`config.mk`:
```
export PLATFORM = ihp-sg13g2
export DESIGN_NAME = clip_sequencer_flat
export DESIGN_NICKNAME = d
export VERILOG_FILES = /design/src/rtl/clip_sequencer_pkg.sv /design/src/rtl/clip_sequencer_if.sv /design/src/rtl/clip_sequencer_len_table.sv /design/src/rtl/clip_sequencer.sv /design/src/flat_wrapper.sv
export SDC_FILE = /design/constraint.sdc
export NUM_CORES = 1
export LEC_CHECK = 0
export ABC_AREA = 0
export BUFFER_PORTS_ARGS = -buffer_cell sg13g2_buf_2
export CORE_MARGIN = 20
export CORE_UTILIZATION = 23
export CTS_CLUSTER_DIAMETER = 200
export CTS_CLUSTER_SIZE = 6
export DETAILED_ROUTE_END_ITERATION = 8
export HOLD_SLACK_MARGIN = 0.1
export PLACE_DENSITY = 0.44
export SETUP_SLACK_MARGIN = 0.4
export SLEW_MARGIN = 25
export SYNTH_ARGS = -nofsm -noshare
export SYNTH_HDL_FRONTEND = slang
export SYNTH_SLANG_ARGS = --single-unit
```
`constraint.sdc`:
```
create_clock -name clock_i -period 2.4 [get_ports clock_i]
set_input_delay 0.48 -clock clock_i [delete_from_list [all_inputs] [get_ports clock_i]]
set_output_delay 0.48 -clock clock_i [all_outputs]
set_load 0.005 [all_outputs]
```
`src/rtl/clip_sequencer_pkg.sv`:
```
// Shared definitions for the clip sequencer: FSM state encoding and default sample width.
package audio_pkg;

    localparam int DATA_W_DEFAULT = 16;

    typedef enum logic [1:0] {
        IDLE      = 2'd0,
        RECORD    = 2'd1,
        PLAY_REQ  = 2'd2,
        PLAY_DATA = 2'd3
    } seq_state_e;

endpackage

```
`src/rtl/clip_sequencer_if.sv`:
```
// Single-port sample RAM bus between the sequencer (master) and the block RAM (slave).
interface clip_sequencer_if #(
    parameter int CLIP_W = 2,
    parameter int ADDR_W = 15,
    parameter int DATA_W = audio_pkg::DATA_W_DEFAULT
) ();

    logic                     mem_en;
    logic                     mem_we;
    logic [CLIP_W+ADDR_W-1:0] mem_addr;
    logic [DATA_W-1:0]        mem_wdata;
    logic [DATA_W-1:0]        mem_rdata;

    modport master (
        output mem_en,
        output mem_we,
        output mem_addr,
        output mem_wdata,
        input  mem_rdata
    );

    modport slave (
        input  mem_en,
        input  mem_we,
        input  mem_addr,
        input  mem_wdata,
        output mem_rdata
    );

endinterface

```
`src/rtl/clip_sequencer_len_table.sv`:
```
// Per-clip recorded-length register file: one write port, one combinational read port.
module clip_len_table #(
    parameter int NUM_CLIPS = 4,
    parameter int LEN_W     = 16,
    localparam int CLIP_W   = $clog2(NUM_CLIPS)
) (
    input  logic              clock_i,
    input  logic              reset_i,
    input  logic              wr_en,
    input  logic [CLIP_W-1:0] wr_clip,
    input  logic [LEN_W-1:0]  wr_len,
    input  logic [CLIP_W-1:0] rd_clip,
    output logic [LEN_W-1:0]  rd_len
);

    logic [LEN_W-1:0]     len_reg [NUM_CLIPS];
    logic [NUM_CLIPS-1:0] entry_we;

    generate
        for (genvar gi = 0; gi < NUM_CLIPS; gi++) begin : g_entry
            assign entry_we[gi] = wr_en && (wr_clip == CLIP_W'(gi));
        end
    endgenerate

    always_ff @(posedge clock_i) begin
        for (int i = 0; i < NUM_CLIPS; i++) begin
            if (reset_i) begin
                len_reg[i] <= '0;
            end else if (entry_we[i]) begin
                len_reg[i] <= wr_len;
            end
        end
    end

    assign rd_len = len_reg[rd_clip];

endmodule

```
`src/rtl/clip_sequencer.sv`:
```
// Record/playback sequencer for NUM_CLIPS clips sharing one single-port sample RAM,
// with per-clip length tracking, early stop and looped playback.
module clip_sequencer
    import audio_pkg::*;
#(
    parameter int NUM_CLIPS = 4,
    parameter int ADDR_W    = 15,
    parameter int DATA_W    = DATA_W_DEFAULT,
    localparam int CLIP_W   = $clog2(NUM_CLIPS),
    localparam int LEN_W    = ADDR_W + 1
) (
    input  logic                clock_i,
    input  logic                reset_i,
    input  logic                play_i,
    input  logic                record_i,
    input  logic                stop_i,
    input  logic                loop_i,
    input  logic [CLIP_W-1:0]   play_clip_i,
    input  logic [CLIP_W-1:0]   record_clip_i,
    input  logic                rec_valid_i,
    input  logic [DATA_W-1:0]   rec_data_i,
    input  logic                sample_tick_i,
    output logic                play_valid_o,
    output logic [DATA_W-1:0]   play_data_o,
    clip_sequencer_if.master    mem,
    output logic [1:0]          state_o,
    output logic [CLIP_W-1:0]   active_clip_o
);

    localparam logic [ADDR_W-1:0] PTR_LAST = '1;

    seq_state_e          state_reg, state_next;
    logic [CLIP_W-1:0]   clip_reg, clip_next;
    logic [ADDR_W-1:0]   wr_ptr_reg, wr_ptr_next;
    logic [ADDR_W-1:0]   rd_ptr_reg, rd_ptr_next;
    logic [DATA_W-1:0]   play_data_reg, play_data_next;
    logic                play_valid_reg, play_valid_next;

    logic                len_we;
    logic [LEN_W-1:0]    len_wdata;
    logic [CLIP_W-1:0]   len_rclip;
    logic [LEN_W-1:0]    len_rdata;
    logic [LEN_W-1:0]    written_len;

    logic                mem_en;
    logic                mem_we;
    logic [CLIP_W+ADDR_W-1:0] mem_addr;
    logic [DATA_W-1:0]   mem_wdata;

    // In IDLE the lookup serves the play-command check; otherwise it serves the end-of-clip test.
    assign len_rclip = (state_reg == IDLE) ? play_clip_i : clip_reg;

    clip_len_table #(
        .NUM_CLIPS (NUM_CLIPS),
        .LEN_W     (LEN_W)
    ) u_len_table (
        .clock_i (clock_i),
        .reset_i (reset_i),
        .wr_en   (len_we),
        .wr_clip (clip_reg),
        .wr_len  (len_wdata),
        .rd_clip (len_rclip),
        .rd_len  (len_rdata)
    );

    always_ff @(posedge clock_i) begin
        if (reset_i) begin
            state_reg      <= IDLE;
            clip_reg       <= '0;
            wr_ptr_reg     <= '0;
            rd_ptr_reg     <= '0;
            play_data_reg  <= '0;
            play_valid_reg <= 1'b0;
        end else begin
            state_reg      <= state_next;
            clip_reg       <= clip_next;
            wr_ptr_reg     <= wr_ptr_next;
            rd_ptr_reg     <= rd_ptr_next;
            play_data_reg  <= play_data_next;
            play_valid_reg <= play_valid_next;
        end
    end

    always_comb begin
        state_next      = state_reg;
        clip_next       = clip_reg;
        wr_ptr_next     = wr_ptr_reg;
        rd_ptr_next     = rd_ptr_reg;
        play_data_next  = play_data_reg;
        play_valid_next = 1'b0;
        len_we          = 1'b0;
        len_wdata       = '0;
        mem_en          = 1'b0;
        mem_we          = 1'b0;
        mem_addr        = '0;
        mem_wdata       = '0;
        written_len     = {1'b0, wr_ptr_reg} + LEN_W'(rec_valid_i);

        case (state_reg)
            IDLE: begin
                if (record_i) begin
                    state_next  = RECORD;
                    clip_next   = record_clip_i;
                    wr_ptr_next = '0;
                end else if (play_i && (len_rdata != '0)) begin
                    state_next  = PLAY_REQ;
                    clip_next   = play_clip_i;
                    rd_ptr_next = '0;
                end
            end
            RECORD: begin
                if (rec_valid_i) begin
                    mem_en      = 1'b1;
                    mem_we      = 1'b1;
                    mem_addr    = {clip_reg, wr_ptr_reg};
                    mem_wdata   = rec_data_i;
                    wr_ptr_next = wr_ptr_reg + ADDR_W'(1);
                end
                // A sample arriving with stop is still counted in the committed length.
                if (stop_i || (rec_valid_i && (wr_ptr_reg == PTR_LAST))) begin
                    len_we     = 1'b1;
                    len_wdata  = written_len;
                    state_next = IDLE;
                end
            end
            PLAY_REQ: begin
                if (stop_i) begin
                    state_next = IDLE;
                end else if (sample_tick_i) begin
                    mem_en     = 1'b1;
                    mem_addr   = {clip_reg, rd_ptr_reg};
                    state_next = PLAY_DATA;
                end
            end
            PLAY_DATA: begin
                play_data_next  = mem.mem_rdata;
                play_valid_next = 1'b1;
                if (stop_i) begin
                    state_next = IDLE;
                end else if (({1'b0, rd_ptr_reg} + LEN_W'(1)) == len_rdata) begin
                    rd_ptr_next = '0;
                    state_next  = loop_i ? PLAY_REQ : IDLE;
                end else begin
                    rd_ptr_next = rd_ptr_reg + ADDR_W'(1);
                    state_next  = PLAY_REQ;
                end
            end
            default: state_next = IDLE;
        endcase
    end

    // RAM strobes are combinational; gating with reset keeps a mid-record reset from writing.
    assign mem.mem_en    = mem_en & ~reset_i;
    assign mem.mem_we    = mem_we & ~reset_i;
    assign mem.mem_addr  = reset_i ? '0 : mem_addr;
    assign mem.mem_wdata = reset_i ? '0 : mem_wdata;

    assign play_valid_o  = play_valid_reg;
    assign play_data_o   = play_data_reg;
    assign state_o       = state_reg;
    assign active_clip_o = (state_reg == IDLE) ? '0 : clip_reg;

endmodule

```
`src/flat_wrapper.sv`:
```
// flat-port wrapper written by rule: the top's interface ports become plain ports
module clip_sequencer_flat import audio_pkg::*;
#(
    parameter int NUM_CLIPS = 4,
    parameter int ADDR_W    = 15,
    parameter int DATA_W    = DATA_W_DEFAULT,
    localparam int CLIP_W   = $clog2(NUM_CLIPS),
    localparam int LEN_W    = ADDR_W + 1
)
  (clock_i, reset_i, play_i, record_i, stop_i, loop_i, play_clip_i, record_clip_i, rec_valid_i, rec_data_i, sample_tick_i, play_valid_o, play_data_o, state_o, active_clip_o, mem_mem_en, mem_mem_we, mem_mem_addr, mem_mem_wdata, mem_mem_rdata);
  clip_sequencer_if #(.CLIP_W((2)), .ADDR_W(ADDR_W), .DATA_W(DATA_W)) mem_i ();
  input  logic clock_i;
  input  logic reset_i;
  input  logic play_i;
  input  logic record_i;
  input  logic stop_i;
  input  logic loop_i;
  input  logic [CLIP_W-1:0] play_clip_i;
  input  logic [CLIP_W-1:0] record_clip_i;
  input  logic rec_valid_i;
  input  logic [DATA_W-1:0] rec_data_i;
  input  logic sample_tick_i;
  output logic play_valid_o;
  output logic [DATA_W-1:0] play_data_o;
  output logic [1:0] state_o;
  output logic [CLIP_W-1:0] active_clip_o;
  output wire logic [$bits(mem_i.mem_en)-1:0] mem_mem_en;
  output wire logic [$bits(mem_i.mem_we)-1:0] mem_mem_we;
  output wire logic [$bits(mem_i.mem_addr)-1:0] mem_mem_addr;
  output wire logic [$bits(mem_i.mem_wdata)-1:0] mem_mem_wdata;
  input wire logic [$bits(mem_i.mem_rdata)-1:0] mem_mem_rdata;
  assign mem_mem_en = mem_i.mem_en;
  assign mem_mem_we = mem_i.mem_we;
  assign mem_mem_addr = mem_i.mem_addr;
  assign mem_mem_wdata = mem_i.mem_wdata;
  assign mem_i.mem_rdata = mem_mem_rdata;
  clip_sequencer #(.NUM_CLIPS(NUM_CLIPS), .ADDR_W(ADDR_W), .DATA_W(DATA_W)) u_core (.clock_i(clock_i), .reset_i(reset_i), .play_i(play_i), .record_i(record_i), .stop_i(stop_i), .loop_i(loop_i), .play_clip_i(play_clip_i), .record_clip_i(record_clip_i), .rec_valid_i(rec_valid_i), .rec_data_i(rec_data_i), .sample_tick_i(sample_tick_i), .play_valid_o(play_valid_o), .play_data_o(play_data_o), .mem(mem_i), .state_o(state_o), .active_clip_o(active_clip_o));
endmodule
```
==> results of run 1 <==
per-stage QoR:
step | cells | power (mW) | utilization [%] | setup slack [ps] | hold slack [ps]
global placement | 968 | 2.87 | 26.0 | 38.6 | 283
detailed placement | 968 | 2.87 | 26.0 | 31.3 | 289
floorplan | 870 | 2.82 | - | 504 | 272
finish | 1058 | 5.67 | 29.6 | 342 | 272
CTS | 1048 | 5.69 | 29.3 | 334 | 246
global route | 1058 | 5.84 | 29.6 | 199 | 197
Yosys cell counts, types with 19 or more instances:
cell type / instances / share of area, %
and2_1: 22 / 1.6
xor2_1: 22 / 2.5
o21ai_1: 82 / 5.8
a22oi_1: 19 / 1.6
a21oi_1: 24 / 1.7
xnor2_1: 23 / 2.6
buf_1: 35 / 2.0
nand2_1: 90 / 5.1
nor2_1: 36 / 2.0
dfrbpq_1: 115 / 44
inv_1: 27 / 1.2
nand3b_1: 69 / 6.9
worst register-to-register path: cells and delay by family, from the launching register on:
| kind | cells | stage delay [ps] |
|---|---|---|
| mux | 3 | 720 |
| simple gates | 4 | 430 |
| buf+inv | 2 | 300 |
| flops | 1 | 190 |
| compound gates | 1 | 160 |
| xor+xnor | 1 | 140 |
logic make-up after synthesis:
| kind of cell | synth area share (%) |
|---|---|
| muxes | 6.76 |
| buffers and inverters | 9.18 |
| and+or+nand+nor | 24.9 |
| xor gates and xnor gates | 5.12 |
| AOI/OAI and AO/OA | 9.78 |
| DFF | 44.2 |
| other | 0.0569 |
power groups by stage:
stage	Combinational [mW]	Sequential (mW)	Clock (mW)
after floorplan	0.192	2.63	0
after global placement	0.243	2.63	0
after detailed placement	0.245	2.63	0
after CTS	0.255	2.61	2.83
after global routing	0.280	2.61	2.95
final	0.261	2.61	2.80
cell usage in the layout (no fill, tap or decap), types with 12 or more instances in the layout:
| cell | n |
|---|---|
| and2_1 | 21 |
| nand2b_1 | 14 |
| xnor2_1 | 23 |
| tiehi | 115 |
| nand3_1 | 18 |
| o21ai_1 | 82 |
| buf_2 | 117 |
| mux4_1 | 18 |
| buf_16 | 16 |
| a21oi_1 | 24 |
| dfrbpq_1 | 106 |
| nand2_1 | 86 |
| nand3b_1 | 69 |
| nor2_1 | 35 |
| or2_1 | 12 |
| inv_1 | 39 |
| xor2_1 | 22 |
| buf_8 | 42 |
| buf_1 | 70 |
| a22oi_1 | 19 |
| nor2b_1 | 12 |
| nor3_1 | 17 |
per-layer routing:
| layer | wire, µm | part of all wire, % | track usage, % |
|---|---|---|---|
| Metal5 | 0 | 0 | 0 |
| Metal4 | 226 | 0.74 | 0 |
| Metal2 | 15400 | 50 | 12.0 |
| Metal3 | 14900 | 49 | 9.33 |
worst paths after layout:
kind,startpoint,endpoint,depth (start not counted)
max,u_core.state_o[0]$_SDFFE_PP0P_,u_core.rd_ptr_reg[10]$_SDFFE_PP0P_,11
min,mem_mem_rdata[10],u_core.play_data_o[10]$_SDFFE_PP0P_,3
max reg2reg,u_core.state_o[0]$_SDFFE_PP0P_,u_core.rd_ptr_reg[10]$_SDFFE_PP0P_,11
min reg2reg,u_core.u_len_table.len_reg[2][8]$_SDFFCE_PN0P_,u_core.u_len_table.len_reg[2][8]$_SDFFCE_PN0P_,2
cell type report:
class,count,area (µm²)
Clock buffer,49,1500
Clock inverter,13,70.8
Fill cell,3691,38200
Inverter,27,149
Multi-Input combinational cell,536,5980
Sequential cell,115,5650
Tie cell,115,835
Timing Repair Buffer,203,1880
what timing repair did:
| item | in CTS | in global routing |
|---|---|---|
| pin swaps | 13 | 3 |
| setup buffers | 18 | 10 |
| gates resized for setup | 18 | 27 |
| endpoints found under the setup margin | 112 | 105 |
==> results.toml, run 1 <==
[logic_synthesis]
synth_warnings = 1
synth_sequential_area_ratio_pct = 44.2
synth-seq-cells = 115
syn-instance-count = 756
ys_dominant_reg_cell = "dfrbpq_1"
ys_types = 38
syn_area_per_cell_um2 = 16.9
synthesis.area_um2 = 12800

[sta]
tns_ps = 0
slew_viol_final = 0
setup_viol = 0
timing.max_slew.rel_slack_pct = 85.0
max_freq_mhz = 486
layout_min_cycle_time_ps = 2060
layout_worst_path_cycle_share_pct = 85.8
rsz0062_at_grt = "true"
max_slew.worst_pin.slew_ps = 376
worst_case_clock_skew_ps = 17.6
fanout_violations = 1
hold_violations = 0

[power]
worst_ir_drop_vdd_v = 0.00731
clock_power_share_pct = 49.4
power.share.combinational_pct = 4.6
p_leak_nw = 2460
power_switching_share_pct = 16.3
internal-power_mw = 4.74
switching_power_mw = 0.923
share_seq_of_total_power_pct = 46.0
p_per_area_nw_per_um2 = 353

[placement]
dpl.hpwl_um = 23600
io_buffer_count = 99
gp_congestion = 0.553
placement.cell_area_um2 = 14100

[detailed_routing]
totalWireLength_um = 30500
drcViolationCount = 0
routed_via_density = 5.70
via_count = 6031
wl_per_cell_um = 28.9
drt_iter0_drc = 210
first_pass_iters = 4
ant_nets = 0

[worst_setup_path]
regToRegSetupSlack_ps = 340
worst_path_dominant_cell_family = "multiplexers"
path_cells = "nor2_2 -> mux2_2 -> buf_8 -> mux4_1 -> xor2_1 -> mux2_2 -> a221oi_1 -> nand4_1 -> buf_2 -> nand4_1 -> nand3_1"
timing_worst_setup_path_type = "reg2reg"
worstPathArrival_ps = 2310
start_kind = "flop"
critPathBufInv = 2
worst_path_largest_cell_delay_ps = 310
critical-path-slowest-cell = "mux2_2"
worstPathMaxFanout = 8
endpoint_kind = "flop"
cp.required_ps = 2650

[global_route]
antenna_violations_before_repair = 0
grt-ovfl-total = 0
grt_first_pass_wirelength_um = 45500
pin_count_of_the_biggest_net_entering_global_routing = 17
globalRouteTotalUtil_pct = 5.27
grt_pass1_vias = 6359

[layout]
synthToLayoutAreaGrowth_pct = 26.0
drive_gt1_share_pct = 20.5
layout.nets = 1091
largest_register_ffs = 64
antenna_fix_cells = 0
stdcell_area_um2 = 16100

[die]
boundaryPins = 100
start_util_pct = 23.5
floorplan.die.height_um = 275
die_width_um = 275
rows = 61
fp.dieArea_um2 = 75900
design.core.area_um2 = 54200
taps = 0

[cts]
clock_path_buffers = 3
insertion_delay_ps = 380
clkSinkCount = 115
tritoncts.num_buffers = 49
htreeDepth = 5
cts.reportedPaths.clkPinSlew_ps = 20
clockRootBuffer = "buf_8"
cts_hold_buffers = 0
tritoncts = "done"

[min_path]
worst_hold_path_type = "in2reg"

[run_status]
violated_checks = "fanout limit"
status = "complete, but fails checks"

[job]
maxCapViolations = 0
No activity file was read; power rests on OpenSTA's default activity.
==> inputs of run 2 (changes only) <==
--- a/config.mk
+++ b/config.mk
@@ -7,7 +7,6 @@
 export LEC_CHECK = 0
 export ABC_AREA = 0
 export BUFFER_PORTS_ARGS = -buffer_cell sg13g2_buf_2
-export CORE_MARGIN = 20
 export CORE_UTILIZATION = 23
 export CTS_CLUSTER_DIAMETER = 200
 export CTS_CLUSTER_SIZE = 6
==> run 2 against run 1 <==
The run still ends with fanout limit unresolved. Worst setup slack improved by 43 ps. Final cell count barely moved. Via count fell by 1.6%. Sequential power barely moved. Flip-flop and latch count did not move. Combinational power fell by 3%. Critical path type unchanged. Critical path depth rose by 1. Sequential share of layout area rose by 0.18 points. Fmax rose by 2.1%. Design area fell by 0.58%. Highest routed layer is now Metal5. Global-route usage rose by 0.15 points. Total power fell by 0.12%.
==> results.toml, run 2 (synthesis gave the netlist of run 1 again) <==
[power]
share_seq_of_total_power_pct = 46.1
p_per_area_nw_per_um2 = 354
internal-power_mw = 4.74
worst_ir_drop_vdd_v = 0.00831
power_switching_share_pct = 16.3
switching_power_mw = 0.922
p_leak_nw = 2460
clock_power_share_pct = 49.5
power.share.combinational_pct = 4.5

[global_route]
grt-ovfl-total = 0
grt_first_pass_wirelength_um = 45000
grt_pass1_vias = 6316
globalRouteTotalUtil_pct = 5.42
pin_count_of_the_biggest_net_entering_global_routing = 17
antenna_violations_before_repair = 0

[worst_setup_path]
start_kind = "flop"
worstPathMaxFanout = 7
worstPathArrival_ps = 2260
cp.required_ps = 2650
endpoint_kind = "flop"
timing_worst_setup_path_type = "reg2reg"
worst_path_largest_cell_delay_ps = 270
path_cells = "nor2_2 -> mux2_2 -> buf_8 -> buf_8 -> mux4_1 -> xnor2_1 -> mux2_2 -> a22oi_1 -> nand4_1 -> buf_4 -> nand2_2 -> o21ai_1"
critical-path-slowest-cell = "mux4_1"

[layout]
antenna_fix_cells = 0
layout.nets = 1090
drive_gt1_share_pct = 19.3
stdcell_area_um2 = 16000
synthToLayoutAreaGrowth_pct = 25.3
register_cell_area_after_layout_um2 = 5650
commonest_non_fill_non_tap_cells_in_the_layout = "tiehi, buf_2, dfrbpq_1, nand2_1, o21ai_1"
fillCellCount = 3681
largest_register_ffs = 64
multi_input_area_um2 = 5980
filler_free_cell_count_of_the_finished_design = 1057
most_common_cell_after_layout_fill_and_taps_aside = "tiehi"

[sta]
max_slew.worst_pin.slew_ps = 380
worst_case_clock_skew_ps = 5.16
layout_setup_ws_ps = 385
hold_violations = 0
slew_viol_final = 0
fanout_violations = 1
layout_worst_path_cycle_share_pct = 84.0
max_freq_mhz = 496
layout_min_cycle_time_ps = 2020
setup_viol = 0
rsz0062_at_grt = "true"
timing.max_slew.rel_slack_pct = 84.9

[detailed_routing]
first_pass_iters = 4
drt_iter0_drc = 214
totalWireLength_um = 29900
routed_via_density = 5.62
ant_nets = 0
wl_per_cell_um = 28.3
via_count = 5937
wl_metal4_um = 399
drcViolationCount = 0
top_signal_layer_used = "Metal5"
wl_metal3_um = 14300
route.layer.metal2.wl_um = 15200

[die]
boundaryPins = 100
fp.dieArea_um2 = 73200
die_width_um = 270
design.core.area_um2 = 54200
taps = 0
start_util_pct = 23.5
floorplan.die.height_um = 270
rows = 61

[placement]
placement.cell_area_um2 = 14100
dp.cells = 969
dpl.hpwl_um = 23200
dp_worst_setup_slack_ps = -162
gp_congestion = 0.449
io_buffer_count = 99

[job]
maxCapViolations = 0

[min_path]
worst_hold_path_type = "in2reg"

[cts]
clockRootBuffer = "buf_8"
tritoncts.num_buffers = 49
clkSinkCount = 115
clock_path_buffers = 3
tritoncts = "done"
cts_hold_buffers = 0
insertion_delay_ps = 370
cts.reportedPaths.clkPinSlew_ps = 30
htreeDepth = 5

[run_status]
violated_checks = "fanout limit"
status = "complete, but fails checks"
-- run 2: worst paths after layout --
| path | to | depth (start not counted) | start | slack [ps] |
|---|---|---|---|---|
| max reg2reg | u_core.rd_ptr_reg[3]$_SDFFE_PP0P_ | 12 | u_core.state_o[0]$_SDFFE_PP0P_ | 380 |
| max | u_core.rd_ptr_reg[3]$_SDFFE_PP0P_ | 12 | u_core.state_o[0]$_SDFFE_PP0P_ | 380 |
| min | u_core.play_data_o[6]$_SDFFE_PP0P_ | 3 | mem_mem_rdata[6] | 280 |
| min reg2reg | u_core.u_len_table.len_reg[2][13]$_SDFFCE_PN0P_ | 2 | u_core.u_len_table.len_reg[2][13]$_SDFFCE_PN0P_ | 290 |
-- run 2: metal layers --
metal	vias up	global-route usage, %
Metal4	5	0
Metal5	-	0
Metal2	2691	12.5
Metal3	57	9.48
Metal1	3184	-
-- run 2: critical path, delay by kind of cell (launching register included) --
family	cells	cell delay (ps)
muxes	3	730
AOI/OAI and AO/OA	2	150
xor gates and xnor gates	1	160
buffers and inverters	3	310
DFF	1	190
and+or+nand+nor	3	340
-- run 2: final cells by class --
| class | instances | area share, % |
|---|---|---|
| clock buffers | 49 | 9.41 |
| clock inverters | 13 | 0.443 |
| inverters | 27 | 0.931 |
| multi-input cells | 536 | 37.4 |
| flip-flops and latches | 115 | 35.3 |
| tie cells | 115 | 5.22 |
| repair buffers | 202 | 11.3 |
-- run 2: through the flow --
stage               total power, mW  setup TNS [ps]  utilization [%]  hold slack, ps
floorplan                      2.82               0                -             272
global placement               2.86           -3650             25.9             285
detailed placement             2.86           -5540             25.9             288
CTS                            5.69               0             29.2             253
global route                   5.83               0             29.5             242
finish                         5.66               0             29.5             281
-- run 2: power groups by stage --
stage          Combinational (mW)  Sequential [mW]  Clock, mW
2_1_floorplan               0.192             2.63          0
3_3_place_gp                0.235             2.63          0
3_5_place_dp                0.236             2.63          0
4_1_cts                     0.249             2.61       2.83
5_1_grt                     0.275             2.61       2.95
6_report                    0.254             2.61       2.80
-- run 2: repair_timing --
action | CTS | global route
setup buffers | 15 | 11
resized for setup | 18 | 17
pin swaps | 10 | 9
endpoints found under the setup margin | 114 | 114
==> inputs of run 3 (changes only) <==
==> constraint.sdc (replaced) <==
create_clock -name clock_i -period 1.9 [get_ports clock_i]
set_input_delay 0.38 -clock clock_i [delete_from_list [all_inputs] [get_ports clock_i]]
set_output_delay 0.38 -clock clock_i [all_outputs]
set_load 0.005 [all_outputs]
==> run 3 against run 2 <==
The run ends with fanout limit, setup timing unresolved. Flip-flop and latch count unchanged. Final cell count increased by 9.4%. Register-to-register slack worse by 460 ps. Worst setup slack worse by 460 ps. Clock power increased by 26%. Design area up 12%. Non-clock buffer count up 99. First-iteration DRC count is 24% higher. Hold slack got worse by 110 ps. Global-route usage is 0.23 points higher. Critical path depth up 1.
==> results.toml, run 3 (synthesis gave the netlist of run 1 again) <==
[job]
maxCapViolations = 0

[detailed_routing]
drt_iter0_drc = 265
wl_metal3_um = 14900
ant_nets = 0
routed_via_density = 5.42
route.layer.metal2.wl_um = 15700
via_count = 6268
first_pass_iters = 4
wl_metal4_um = 521
drcViolationCount = 0
wl_per_cell_um = 26.9
totalWireLength_um = 31100
top_signal_layer_used = "Metal5"

[die]
die_width_um = 270
taps = 0
floorplan.die.height_um = 270
fp.dieArea_um2 = 73200
design.core.area_um2 = 54200
start_util_pct = 23.5
rows = 61
boundaryPins = 100

[worst_setup_path]
critical-path-slowest-cell = "mux2_2"
path_cells = "nor2_2 -> mux2_2 -> buf_16 -> buf_4 -> mux4_1 -> xor2_1 -> mux2_2 -> a22oi_1 -> nand4_1 -> buf_4 -> buf_8 -> nand2_2 -> o21ai_1"
endpoint_kind = "flop"
worstPathArrival_ps = 2220
timing_worst_setup_path_type = "reg2reg"
worst_path_dominant_cell_family = "multiplexers"
start_kind = "flop"
worstPathMaxFanout = 8
worst_path_largest_cell_delay_ps = 260
critPathBufInv = 4
cp.required_ps = 2150

[global_route]
pin_count_of_the_biggest_net_entering_global_routing = 17
grt-ovfl-total = 0
antenna_violations_before_repair = 0
globalRouteTotalUtil_pct = 5.65
grt_first_pass_wirelength_um = 46800
grt_pass1_vias = 6596

[sta]
slew_viol_final = 0
layout_worst_path_cycle_share_pct = 104
worst_case_clock_skew_ps = 4.53
fanout_violations = 1
timing.max_slew.rel_slack_pct = 87.2
max_slew.worst_pin.slew_ps = 321
tns_ps = -1000
layout_min_cycle_time_ps = 1970
hold_violations = 0
rsz0062_at_grt = "true"
max_freq_mhz = 507
layout_setup_ws_ps = -71.7
setup_viol = 20
worst_hold_check_slack_ps = 176

[cts]
clockRootBuffer = "buf_8"
tritoncts.num_buffers = 49
clock_path_buffers = 3
cts_hold_buffers = 0
htreeDepth = 5
cts.reportedPaths.clkPinSlew_ps = 20
tritoncts = "done"
clkSinkCount = 115
insertion_delay_ps = 370

[power]
power.total_mw = 7.22
p_leak_nw = 2380
p_per_area_nw_per_um2 = 404
worst_ir_drop_vdd_v = 0.0121

[layout]
most_common_cell_after_layout_fill_and_taps_aside = "buf_1"
final_core_utilization_pct = 32.9
layout.nets = 1189
largest_register_ffs = 64
antenna_fix_cells = 0
commonest_non_fill_non_tap_cells_in_the_layout = "buf_1, buf_2, tiehi, dfrbpq_1"
drive_gt1_share_pct = 23.5
synthToLayoutAreaGrowth_pct = 40.0

[placement]
io_buffer_count = 99
gp_congestion = 0.452
dpl.hpwl_um = 23800

[run_status]
violated_checks = "fanout limit, setup timing"
status = "complete, but fails checks"

[min_path]
worst_hold_path_type = "in2reg"
## run 3: timing repair
action                                  in CTS  in global routing
pin swaps                                   49                 21
setup buffers                               49                 17
gates resized for setup                    102                 24
endpoints found under the setup margin     117                130
## run 3: cell type report
cell class                      count  area [µm²]
Clock buffer                       49        1500
Fill cell                        3588       36400
Multi-Input combinational cell    536        6120
Clock inverter                     13        70.8
Inverter                           27         160
Timing Repair Buffer              301        3530
Tie cell                          115         835
Sequential cell                   115        5640
## run 3: worst reg2reg max path, delay by kind of cell, from the launching register on
| family | cells | stage delay (ps) |
|---|---|---|
| multiplexers | 3 | 690 |
| XOR/XNOR | 1 | 150 |
| AO/OA/AOI/OAI | 2 | 160 |
| AND/OR/NAND/NOR | 3 | 280 |
| buffers and inverters | 4 | 400 |
| flip-flops | 1 | 180 |
## run 3: where the power goes
group / switching (mW) / internal, mW / total, mW
Clock: 1.02 / 2.51 / 3.53
Combinational: 0.157 / 0.235 / 0.392
Sequential: 0.00210 / 3.29 / 3.29
## run 3: stage by stage
step / setup WS [ps] / cells / cell area (µm²)
after floorplan: 47.7 / 870 / 13800
after global placement: -181 / 1028 / 14800
after detailed placement: -230 / 1028 / 14800
after CTS: -89.1 / 1139 / 17600
after global routing: -273 / 1156 / 17900
final: -71.7 / 1156 / 17900
## run 3: path summary, 6_finish.rpt
check,startpoint,end,slack (ps),cells after the start
max,u_core.state_o[0]$_SDFFE_PP0P_,u_core.rd_ptr_reg[3]$_SDFFE_PP0P_,-70,13
min,mem_mem_rdata[2],u_core.play_data_o[2]$_SDFFE_PP0P_,180,3
max reg2reg,u_core.state_o[0]$_SDFFE_PP0P_,u_core.rd_ptr_reg[3]$_SDFFE_PP0P_,-70,13
min reg2reg,u_core.u_len_table.len_reg[1][3]$_SDFFCE_PN0P_,u_core.u_len_table.len_reg[1][3]$_SDFFCE_PN0P_,290,2
## run 3: per-layer routing
layer   vias to the layer above  GRT usage (%)
Metal1                     3389              -
Metal2                     2814           13.1
Metal3                       63           9.78
Metal4                        2              0
Metal5                        -              0
